$ cat src/rtl/tank_ctrl_p.sv
// Player-tank controller: button sync, grid motion, shot cooldown, bullet hits, lives FSM.
// Optional respawn shield is enabled by defining TANK_CTRL_SHIELD_EN.
module tank_ctrl_p #(
   parameter int XW         = 5,
   parameter int YW         = 5,
   parameter int X_MIN      = 1,
   parameter int X_MAX      = 15,
   parameter int Y_MIN      = 1,
   parameter int Y_MAX      = 19,
   parameter int SPAWN_X    = 8,
   parameter int SPAWN_Y    = 1,
   parameter int NUM_BUL    = 4,
   parameter int LIVES      = 3,
   parameter int LW         = 2,
   parameter int EXPL_TICKS = 4,
   parameter int SHOT_CD    = 2
) (
   input  logic                  clk,
   input  logic                  rst_n,
   input  logic                  tank_en,
   input  logic                  move_tick,
   input  logic                  bt_w,
   input  logic                  bt_s,
   input  logic                  bt_a,
   input  logic                  bt_d,
   input  logic                  bt_st,
   input  logic [NUM_BUL-1:0]    bul_vld,
   input  logic [NUM_BUL*XW-1:0] bul_x,
   input  logic [NUM_BUL*YW-1:0] bul_y,
   output logic [XW-1:0]         x_pos,
   output logic [YW-1:0]         y_pos,
   output logic [1:0]            tank_dir,
   output logic                  tank_alive,
   output logic                  bul_sht,
   output logic [LW-1:0]         lives,
   output logic                  game_over
`ifdef TANK_CTRL_SHIELD_EN
   ,
   output logic                  shield_on
`endif
);

   localparam int CDW = (SHOT_CD > 0) ? $clog2(SHOT_CD + 1) : 1;
   localparam int ETW = $clog2(EXPL_TICKS + 1);

   typedef enum logic [1:0] {
      ST_ALIVE   = 2'd0,
      ST_EXPLODE = 2'd1,
      ST_RESPAWN = 2'd2,
      ST_DEAD    = 2'd3
   } state_t;

   state_t          state_q, state_d;
   logic [4:0]      sync1_q, sync1_d, sync2_q, sync2_d;
   logic            st_prev_q, st_prev_d;
   logic [XW-1:0]   x_q, x_d;
   logic [YW-1:0]   y_q, y_d;
   logic [1:0]      dir_q, dir_d;
   logic [LW-1:0]   lives_q, lives_d;
   logic [CDW-1:0]  cd_q, cd_d;
   logic [ETW-1:0]  et_q, et_d;
   logic            hit_q, hit_d;
   logic            sht_q, sht_d;
   logic [3:0]      shield_q, shield_d;
   logic            hit_any;
   logic            shield_act;
   logic            st_rise;

   always_comb begin
      hit_any = 1'b0;
      for (int i = 0; i < NUM_BUL; i++) begin
         if (bul_vld[i] && (bul_x[i*XW +: XW] == x_q) && (bul_y[i*YW +: YW] == y_q))
            hit_any = 1'b1;
      end
   end

   always_comb begin
      // Sync chain and edge detector run even when frozen so edges seen during freeze are consumed.
      sync1_d    = {bt_st, bt_d, bt_a, bt_s, bt_w};
      sync2_d    = sync1_q;
      st_prev_d  = sync2_q[4];
      st_rise    = sync2_q[4] & ~st_prev_q;
      state_d    = state_q;
      x_d        = x_q;
      y_d        = y_q;
      dir_d      = dir_q;
      lives_d    = lives_q;
      cd_d       = cd_q;
      et_d       = et_q;
      hit_d      = hit_q;
      sht_d      = 1'b0;
      shield_d   = shield_q;
`ifdef TANK_CTRL_SHIELD_EN
      shield_act = (shield_q != 4'd0);
`else
      shield_act = 1'b0;
`endif

      if (tank_en) begin
`ifdef TANK_CTRL_SHIELD_EN
         if (move_tick && shield_q != 4'd0)
            shield_d = shield_q - 4'd1;
`endif
         case (state_q)
            ST_ALIVE: begin
               if (move_tick && cd_q != '0)
                  cd_d = cd_q - CDW'(1);
               if (hit_q) begin
                  // A pending hit pre-empts any move or shot in this cycle.
                  if (lives_q != '0)
                     lives_d = lives_q - LW'(1);
                  state_d = ST_EXPLODE;
                  et_d    = '0;
                  hit_d   = 1'b0;
               end else begin
                  if (move_tick) begin
                     if (sync2_q[0]) begin
                        dir_d = 2'b00;
                        if (int'(y_q) < Y_MAX) y_d = y_q + YW'(1);
                     end else if (sync2_q[1]) begin
                        dir_d = 2'b01;
                        if (int'(y_q) > Y_MIN) y_d = y_q - YW'(1);
                     end else if (sync2_q[2]) begin
                        dir_d = 2'b10;
                        if (int'(x_q) > X_MIN) x_d = x_q - XW'(1);
                     end else if (sync2_q[3]) begin
                        dir_d = 2'b11;
                        if (int'(x_q) < X_MAX) x_d = x_q + XW'(1);
                     end
                  end
                  if (st_rise && cd_q == '0) begin
                     sht_d = 1'b1;
                     cd_d  = CDW'(SHOT_CD);
                  end
                  hit_d = hit_any & ~shield_act;
               end
            end
            ST_EXPLODE: begin
               if (move_tick) begin
                  if (int'(et_q) == EXPL_TICKS - 1) begin
                     et_d    = '0;
                     state_d = (lives_q == '0) ? ST_DEAD : ST_RESPAWN;
                  end else begin
                     et_d = et_q + ETW'(1);
                  end
               end
            end
            ST_RESPAWN: begin
               x_d     = XW'(SPAWN_X);
               y_d     = YW'(SPAWN_Y);
               dir_d   = 2'b00;
               cd_d    = '0;
               hit_d   = 1'b0;
               state_d = ST_ALIVE;
`ifdef TANK_CTRL_SHIELD_EN
               shield_d = 4'd8;
`endif
            end
            default: ;
         endcase
      end
   end

   always_ff @(posedge clk or negedge rst_n) begin
      if (!rst_n) begin
         state_q   <= ST_ALIVE;
         sync1_q   <= '0;
         sync2_q   <= '0;
         st_prev_q <= 1'b0;
         x_q       <= XW'(SPAWN_X);
         y_q       <= YW'(SPAWN_Y);
         dir_q     <= 2'b00;
         lives_q   <= LW'(LIVES);
         cd_q      <= '0;
         et_q      <= '0;
         hit_q     <= 1'b0;
         sht_q     <= 1'b0;
         shield_q  <= 4'd0;
      end else begin
         state_q   <= state_d;
         sync1_q   <= sync1_d;
         sync2_q   <= sync2_d;
         st_prev_q <= st_prev_d;
         x_q       <= x_d;
         y_q       <= y_d;
         dir_q     <= dir_d;
         lives_q   <= lives_d;
         cd_q      <= cd_d;
         et_q      <= et_d;
         hit_q     <= hit_d;
         sht_q     <= sht_d;
         shield_q  <= shield_d;
      end
   end

   assign x_pos      = x_q;
   assign y_pos      = y_q;
   assign tank_dir   = dir_q;
   assign tank_alive = (state_q == ST_ALIVE);
   assign game_over  = (state_q == ST_DEAD);
   assign lives      = lives_q;
   assign bul_sht    = sht_q & tank_en;
`ifdef TANK_CTRL_SHIELD_EN
   assign shield_on  = (shield_q != 4'd0);
`endif

endmodule

$ cat config.mk
export PLATFORM = asap7
export DESIGN_NAME = tank_ctrl_p
export DESIGN_NICKNAME = d
export VERILOG_FILES = /design/src/rtl/tank_ctrl_p.sv
export SDC_FILE = /design/constraint.sdc
export NUM_CORES = 1
export LEC_CHECK = 0
export BUFFER_PORTS_ARGS = -buffer_cell BUFx2_ASAP7_75t_R
export CAP_MARGIN = 20
export CORE_MARGIN = 1.2
export CORE_UTILIZATION = 35
export CORNER = BC
export DETAILED_ROUTE_END_ITERATION = 6
export GPL_TIMING_DRIVEN = 0
export PLACE_DENSITY_LB_ADDON = 0.08
export SETUP_SLACK_MARGIN = 30.0
export SYNTH_ARGS = -nofsm -noshare
export SYNTH_HDL_FRONTEND = slang
export SYNTH_SLANG_ARGS = --single-unit
export TNS_END_PERCENT = 50
$ cat constraint.sdc
# times in ps, capacitances in fF
create_clock -name clk -period 320 [get_ports clk]
set_input_delay 32 -clock clk [delete_from_list [all_inputs] [get_ports clk]]
set_output_delay 32 -clock clk [all_outputs]
set_load 2 [all_outputs]
==> results of run 1 <==
-- synthesized netlist by cell type, drive strengths merged --
| library cell | number | share of area |
|---|---|---|
| XNOR2 | 2 | 0.0091 |
| AOI21 | 5 | 0.017 |
| AO21 | 14 | 0.035 |
| INV | 33 | 0.042 |
| OAI22 | 3 | 0.012 |
| OR3 | 7 | 0.017 |
| OR4 | 3 | 0.0087 |
| AO222 | 1 | 0.0050 |
| TIEHI | 1 | 0.0012 |
| AND5 | 3 | 0.0099 |
| OA31 | 1 | 0.0062 |
| AO22 | 2 | 0.0075 |
| AND4 | 16 | 0.046 |
| OR2 | 4 | 0.0099 |
| XOR2 | 37 | 0.17 |
| OR5 | 2 | 0.0066 |
| OAI21 | 3 | 0.0099 |
| OA211 | 4 | 0.013 |
| BUF | 16 | 0.038 |
| AND3 | 9 | 0.022 |
| AND2 | 7 | 0.017 |
| AOI211 | 1 | 0.0050 |
| NAND3 | 1 | 0.0046 |
| AO31 | 1 | 0.0066 |
| DFFASRHQN | 34 | 0.37 |
| AO32 | 3 | 0.0099 |
| NOR3 | 3 | 0.014 |
| NAND2 | 16 | 0.041 |
| NOR2 | 6 | 0.015 |
| OA21 | 12 | 0.035 |
-- where the power goes --
group	total, mW	internal (mW)	switching (mW)	leakage [nW]
registers	0.236	0.203	0.0337	3.97
logic	0.559	0.290	0.268	20.8
clock network	0.0868	0.0288	0.0580	0.375
total	0.882	0.522	0.360	25.2
-- path summary, 6_finish.rpt --
kind	start	endpoint	slack, ps	cells past startpoint
setup reg to reg	y_pos[0]	y_pos[4]	112	6
min in group clk	bt_w	sync1_q[0]	13	3
setup / recovery	y_pos[0]	y_pos[4]	112	6
max in group asynchronous	rst_n	y_pos[0]	258	1
hold / removal	rst_n	et_q[1]	8	1
hold reg to reg	sync1_q[3]	sync2_q[3]	29	1
-- placed cells by master (no fill, tap or decap), types with 6 or more instances in the layout --
| master | netlist | routed |
|---|---|---|
| DFFASRHQNx1 | 34 | 34 |
| XOR2x2 | 37 | 37 |
| AND2x2 | 7 | 7 |
| AO21x1 | 14 | 14 |
| NOR2x1 | 6 | 6 |
| NAND2x1 | 15 | 15 |
| BUFx2 | 12 | 97 |
| OA21x2 | 12 | 12 |
| INVx1 | 32 | 32 |
| AND3x1 | 9 | 9 |
| TIEHIx1 | 1 | 34 |
| AND4x1 | 16 | 16 |
| OR3x1 | 7 | 7 |
-- flip-flops by register name, summed over array words and instances (netlist names) --
| name | cells |
|---|---|
| sync1_q | 5 |
| sync2_q | 5 |
| x_pos | 5 |
| y_pos | 5 |
| et_q | 3 |
| cd_q | 2 |
| lives | 2 |
| state_q | 2 |
| tank_dir | 2 |
| hit_q | 1 |
| sht_q | 1 |
| st_prev_q | 1 |
-- kinds of logic (layout without fill, tap and decap cells) --
family | count (synthesis) | count (layout) | synth area share
and+or+nand+nor | 77 | 77 | 0.213
AOI/OAI and AO/OA | 50 | 50 | 0.162
buffers and inverters | 49 | 136 | 0.0803
DFF | 34 | 34 | 0.366
other | 1 | 34 | 0.00124
xor gates and xnor gates | 39 | 39 | 0.178
-- routing by layer --
layer  vias up  track usage  wire (um)
M6           0            0          0
M1        1047            -          -
M2        1481        0.147        324
M7           -            0          0
M5           0       0.0197         33
M4          33       0.0178         74
M3         138        0.127        377
-- worst max-delay path, cell delays in order, from the launching register on --
cell and delay (ps):
DFFASRHQNx1 55, BUFx3 28, OR4x1 26, OA21x2 16, OR5x1 36, XNOR2x2 22
AND2x2 14
-- layout make-up --
cell class / count / area [um2] / area share
multi-input cells: 166 / 19.5 / 0.431
tie cells: 34 / 1.49 / 0.0330
flip-flops and latches: 34 / 12.9 / 0.286
clock buffers: 6 / 0.437 / 0.00969
repair buffers: 79 / 5.76 / 0.128
well taps: 72 / 2.10 / 0.0465
clock inverters: 2 / 0.160 / 0.00355
plain buffers: 16 / 1.34 / 0.0297
inverters: 33 / 1.49 / 0.0330
-- repair_timing --
action / 4_1_cts / 5_1_grt
hold buffers: 9 / 1
endpoints found under the hold margin: 5 / 1
endpoints found under the setup margin: 0 / 0
-- per-stage QoR --
step	area, um2	hold slack [ps]	worst slack (ps)	std cells
6_report	45.1	8.45	112	442
2_1_floorplan	36.7	6.21	126	283
3_5_place_dp	43.8	31.1	114	424
4_1_cts	45.1	0.428	112	441
3_3_place_gp	43.8	30.9	115	424
5_1_grt	45.1	9.67	108	442
==> results.ini, run 1 <==
[route]
via_per_inst = 6.11
drc = 0
dr.pass1.iters = 2
vias = 2699
avgRoutedWirePerCell_um = 1.83
ant_nets = 0
wl_um = 809
initialDrtViolationCount = 39

[clock_tree]
cts.sinks = 34
tritoncts = done
cts.clk_slew.worst_paths_ps = 26
cts-resized-gates = 0
h-tree-depth = 2
cts.path.max_buffers = 2
cts-buffers-inserted = 5
post-cts-setup-buffers = 0
root_buffer = BUFx2
insertion_delay_ps = 39

[critical_path]
end_kind = flop
crit_arrival_ps = 236
cp-start-kind = flop
critPathKind = reg -> reg
crit_required_ps = 348
cp_max_fo = 10

[placed_design]
gp_congestion = 0.564
portBuffers = 69
dp_hpwl_um = 630

[timing]
clock_skew_ps = 3.70
rsz0062_at_grt = no
maxSlewHeadroom = 0.628
totalNegativeSetupSlack_ps = 0
min_period_ps = 208
fin_crit_sh = 0.651
hold_viol_final = 0
fmax_mhz = 4800
slew_violations = 0
worst_pin_slew_ps = 119
setup_viol = 0

[logic_synthesis]
synth_cell_types = 34
synth_area_um2 = 35.2
ys_warn_count = 1
synthCells = 250
seq_area_frac_synth = 0.366
synth_area_per_cell_um2 = 0.141
ys_seq_elements = 34

[hold_path]
hold_path.class = in -> async

[global_routing]
grt_pass1_vias = 2543
grt_max_degree = 35
grt_pass1_wl_um = 1240
grt_overflow_total = 0
grt_usage = 0.0638

[floorplanning]
die_w_um = 12.4
fp-row-count = 36
start_util = 0.363
die_h_um = 12.4
core_um2 = 97.1
dieArea_um2 = 155
ioPinCount = 70

[pwr]
power_density_nw_per_um2 = 19500
ir_drop_mv = 5.38
design_power_total_mw = 0.882
leakage_nw = 25.2

[final_layout]
nets = 422
utilization = 0.465
syn_to_final_growth_pct = 28.1
nFillCells = 547
drive_above_1_share = 0.470
num_antenna_cells = 0

[status]
outcome = finished, final reports clean

[job]
cap_violations = 0

Note: power is estimated with default switching activity, not from simulation.
==> run 2: changes to the inputs <==
clock period = 190 ps   (was 320 ps; I/O delays follow)
==> run 2 against run 1 <==
  * The run now ends with setup timing unresolved
  * Setup slack worse by 110 ps
  * First-iteration DRC count shrank 5.1%
  * Non-clock buffer count increased by 34
  * Utilization increased by 5.1 points
  * Die area unchanged
  * Sequential power increased by 72%
  * Final cell count is 7.7% higher
  * Combinational power increased by 110%
  * Critical path type unchanged
  * Critical endpoint unchanged
==> results.ini, run 2 (synthesized netlist as in run 1, its figures left out) <==
[timing]
fin_crit_sh = 1.01  ; +0.357
finalWorstSetupSlack_ps = -1.42  ; -113 ps
setup_viol = 2  ; +2
whs_ps = 6.80  ; -1.65 ps
rsz0062_at_grt = yes
worst_pin_slew_ps = 116  ; -2.92 ps
slew_violations = 0  ; unchanged
min_period_ps = 191  ; -16.9 ps
fmax_mhz = 5220  ; +8.8%
clock_skew_ps = 3.92  ; +0.219 ps
maxSlewHeadroom = 0.637  ; +0.00912
hold_viol_final = 0  ; unchanged

[route]
dr.pass1.iters = 3  ; +1
initialDrtViolationCount = 37  ; -5.1%
ant_nets = 0  ; unchanged
avgRoutedWirePerCell_um = 1.78  ; -2.9%
vias = 2809  ; +4.1%
via_per_inst = 5.90  ; -3.4%
wl_um = 846  ; +4.6%
drc = 0  ; unchanged

[clock_tree]
h-tree-depth = 2  ; unchanged
root_buffer = BUFx2
tritoncts = done
cts.clk_slew.worst_paths_ps = 26  ; about the same
insertion_delay_ps = 39  ; about the same
cts.path.max_buffers = 2  ; unchanged
cts-buffers-inserted = 5  ; unchanged
cts.sinks = 34  ; unchanged

[final_layout]
drive_above_1_share = 0.547  ; +0.0768
finish.instance_area_um2 = 50.0  ; +11%
layout_commonest_cell = BUFx2
mostFrequentLayoutCells = BUFx2, XOR2x2, DFFASRHQNx1, TIEHIx1, INVx1
num_antenna_cells = 0  ; unchanged
syn_to_final_growth_pct = 42.1
nets = 456  ; +8.1%

[pwr]
p_sw_frac = 0.375  ; -0.0330
leakage_nw = 30.8  ; +22%
p_clk_frac = 0.101  ; +0.003
p_switching_mw = 0.671  ; +86%
seq_power_share = 0.227  ; -0.041
power_density_nw_per_um2 = 35700  ; +83%
ir_drop_mv = 8.85  ; +65%
p_int_mw = 1.12  ; +110%
pwr-share-comb = 0.672  ; +0.038

[critical_path]
end_kind = flop
crit_arrival_ps = 217  ; -20 ps
cp_max_fo = 5  ; -5
crit_required_ps = 215  ; -133 ps
cp-start-kind = flop
critPathKind = reg -> reg

[global_routing]
grt_overflow_total = 0  ; unchanged
grt_usage = 0.0680  ; +0.00412
grt_max_degree = 35  ; unchanged
grt_pass1_vias = 2721  ; +7.0%
grt_pass1_wl_um = 1330  ; +7.4%

[floorplanning]
dieArea_um2 = 155  ; unchanged
start_util = 0.363  ; unchanged
fp-row-count = 36  ; unchanged
die_h_um = 12.4  ; unchanged
die_w_um = 12.4  ; unchanged
ioPinCount = 70  ; unchanged
core_um2 = 97.1  ; unchanged

[status]
violations = setup timing
outcome = finished, violations left

[placed_design]
portBuffers = 69  ; unchanged
dpl_cell_area_um2 = 44.1  ; +0.73%
gp_congestion = 0.556  ; -1.3%
dp_hpwl_um = 623  ; -1.1%

[job]
cap_violations = 0  ; unchanged

[hold_path]
hold_path.class = in -> reg

[run 2: power by group through the flow]
stage / sequential (mW) / clock [mW] / combinational (mW)
2_1_floorplan: 0.405 / 0 / 0.805
3_3_place_gp: 0.411 / 0 / 0.962
3_5_place_dp: 0.411 / 0 / 0.967
4_1_cts: 0.404 / 0.185 / 1.17
5_1_grt: 0.410 / 0.193 / 1.25
6_report: 0.406 / 0.180 / 1.20
[run 2: critical path, stage by stage (launching register included)]
cell and delay, ps:
DFFASRHQNx1 52, BUFx6f 19, OR4x1 24, OA21x2 16
OR5x1 30, XNOR2x2 22, AND2x2 14
[run 2: per-stage QoR]
stage	util	TNS (ps)	std cells	setup slack [ps]	total power [mW]
after floorplan	-	-0.826	283	-0.826	1.21
after global placement	0.454	-29.9	424	-12.0	1.37
after detailed placement	0.454	-27.9	424	-13.2	1.38
after CTS	0.508	-1.06	470	-1.06	1.76
after global routing	0.515	-17.7	476	-5.16	1.86
final	0.515	-2.36	476	-1.42	1.79
[run 2: final cells by class]
class | instances | area, um2
clock inverter | 1 | 0.102
tap | 72 | 2.10
inverter | 33 | 1.57
multi-input combinational | 166 | 20.0
buffer | 16 | 2.03
sequential | 34 | 12.9
fill | 555 | 47.1
timing repair buffer | 113 | 9.20
tie | 34 | 1.49
clock buffer | 7 | 0.671
[run 2: path summary, 6_finish.rpt]
kind	depth (start not counted)	endpoint	from	slack, ps
max in group asynchronous	2	y_pos[0]	rst_n	128
hold / removal	2	x_pos[3]	tank_en	7
hold reg to reg	1	sync2_q[1]	sync1_q[1]	29
setup reg to reg	6	y_pos[4]	y_pos[1]	-1
min in group asynchronous	2	et_q[0]	rst_n	7
setup / recovery	6	y_pos[4]	y_pos[1]	-1
[run 2: timing repair]
item / in CTS / in global routing
pin swaps: 16 / 13
gates cloned: 2 / 0
hold buffers: 16 / 1
gates resized for setup: 35 / 8
endpoints found under the setup margin: 28 / 28
setup buffers: 20 / 5
endpoints found under the hold margin: 18 / 1
[run 2: metal layers]
layer  vias up  global-route usage  wire length, um
M3         120               0.136              401
M1        1115                   -                -
M2        1543               0.153              338
M5           0              0.0181               31
M4          31              0.0241               75
M6           0                   0                0
M7           -                   0                0
==> run 3: changes to the inputs <==
CORE_UTILIZATION = 40   (was 35)
clock period = 200 ps   (was 190 ps; I/O delays follow)
==> run 3 against run 2 <==
  * Combinational power down 9%
  * Die area is 10% lower
  * Largest power group unchanged
  * Critical endpoint is now hit_q
  * Non-clock buffer count fell by 5
  * The flow now finishes without violations
  * Highest routed layer unchanged
==> results.ini, run 3 (synthesized netlist as in run 1, its figures left out) <==
[status]
outcome = finished, final reports clean

[global_routing]
grt_usage = 0.0733  ; +0.00530
grt_max_degree = 35  ; unchanged
grt_pass1_wl_um = 1290  ; -2.9%
grt_pass1_vias = 2655  ; -2.4%
grt_overflow_total = 0  ; unchanged

[critical_path]
cp-start-kind = flop
rrSetupSlack_ps = 11  ; +12 ps
crit_arrival_ps = 214  ; -2 ps
crit_required_ps = 225  ; +10 ps
end_kind = flop
cp_max_fo = 5  ; unchanged
critPathKind = reg -> reg

[job]
cap_violations = 0  ; unchanged

[pwr]
power_density_nw_per_um2 = 33700  ; -5.6%
design_power_total_mw = 1.66  ; -7.3%
leakage_nw = 29.9  ; -2.8%
ir_drop_mv = 6.49  ; -27%

[timing]
maxSlewHeadroom = 0.628  ; -0.00849
fin_crit_sh = 0.947  ; -0.0605
hold_viol_final = 0  ; unchanged
clock_skew_ps = 3.04  ; -0.883 ps
rsz0062_at_grt = yes
worst_pin_slew_ps = 119  ; +2.72 ps
min_period_ps = 189  ; -2.02 ps
slew_violations = 0  ; unchanged
finalWorstSetupSlack_ps = 10.6  ; +12.0 ps
setup_viol = 0  ; -2
fmax_mhz = 5280  ; +1.1%
whs_ps = 2.59  ; -4.21 ps

[placed_design]
dpl_cell_area_um2 = 44.0  ; -0.26%
dp_hpwl_um = 613  ; -1.7%
gp_congestion = 0.543  ; -2.4%
portBuffers = 69  ; unchanged
dp_slack_ps = -1.69  ; +11.5 ps

[final_layout]
finish.instance_area_um2 = 49.1  ; -1.8%
nets = 451  ; -1.1%
nFillCells = 487  ; -12%
layout_commonest_cell = BUFx2
utilization = 0.573  ; +0.0574
drive_above_1_share = 0.529  ; -0.0182
num_antenna_cells = 0  ; unchanged
syn_to_final_growth_pct = 39.4
mostFrequentLayoutCells = BUFx2, XOR2x2, DFFASRHQNx1, TIEHIx1, INVx1

[clock_tree]
insertion_delay_ps = 38  ; about the same
cts.path.max_buffers = 2  ; unchanged
tritoncts = done
cts-buffers-inserted = 5  ; unchanged
cts.sinks = 34  ; unchanged
root_buffer = BUFx2
cts.clk_slew.worst_paths_ps = 23  ; -3 ps
h-tree-depth = 2  ; unchanged

[floorplanning]
start_util = 0.411  ; +0.0480
die_h_um = 11.8  ; -5.2%
fp-row-count = 34  ; -5.6%
dieArea_um2 = 139  ; -10%
core_um2 = 85.8  ; -12%
ioPinCount = 70  ; unchanged
die_w_um = 11.8  ; -5.2%

[route]
wl_um = 834  ; -1.4%
drc = 0  ; unchanged
avgRoutedWirePerCell_um = 1.79  ; +0.48%
initialDrtViolationCount = 21  ; -43%
dr.pass1.iters = 2  ; -1
vias = 2802  ; -0.25%
via_per_inst = 6.00  ; +1.7%
ant_nets = 0  ; unchanged

[hold_path]
hold_path.class = in -> reg

-- run 3: cell count changes in the layout (fill, tap and decap cells not counted), moves of 2 or more --
cell	previous run	this run
BUFx6f	20	16
BUFx2	92	94
INVx2	6	1
BUFx3	22	20
INVx1	26	30
-- run 3: critical path, cell delays in order, from the launching register on --
cell	delay, ps
DFFASRHQNx1	51
BUFx6f	20
BUFx6f	13
XOR2x2	23
AND4x1	20
AND3x1	18
OR4x1	14
AO22x1	16
-- run 3: through the flow --
stage | TNS [ps] | cells
2_1_floorplan | 0 | 283
3_3_place_gp | -1.91 | 420
3_5_place_dp | -1.69 | 420
4_1_cts | 0 | 458
5_1_grt | 0 | 467
6_report | 0 | 467
-- run 3: timing repair --
action                                 CTS  global route
pin swaps                               13            14
setup buffers                           18             4
setup endpoints to repair               17            21
hold buffers                            11             4
endpoints found under the hold margin    6             4
gates resized for setup                 14            16
cloned                                   1             1
-- run 3: final timing paths --
kind                             from         end  cells past startpoint
min in group asynchronous       rst_n    y_pos[4]                      2
max in group asynchronous       rst_n    lives[1]                      2
setup reg to reg             y_pos[1]       hit_q                      7
hold / removal                   bt_w  sync1_q[0]                      3
setup / recovery             y_pos[1]       hit_q                      7
hold reg to reg            sync1_q[0]  sync2_q[0]                      1
-- run 3: power by group --
part | internal (mW) | switching (mW) | total, mW
Clock | 0.0959 | 0.0849 | 0.181
Combinational | 0.618 | 0.476 | 1.09
Sequential | 0.324 | 0.0584 | 0.382
Total | 1.04 | 0.619 | 1.66
-- run 3: area by class of cell --
cell class,count,area [um2],area share
tie cells,34,1.49,0.0303
flip-flops and latches,34,12.9,0.262
well taps,68,1.98,0.0404
clock buffers,8,0.846,0.0172
plain buffers,16,2.00,0.0407
multi-input cells,166,19.9,0.405
inverters,33,1.55,0.0315
repair buffers,108,8.50,0.173
-- run 3: layer usage --
layer	vias up	GRT usage	wire length, um
M1	1105	-	-
M2	1517	0.158	299
M3	155	0.155	408
M4	25	0.0229	98
M5	0	0.0203	27
M6	0	0	0
M7	-	0	0
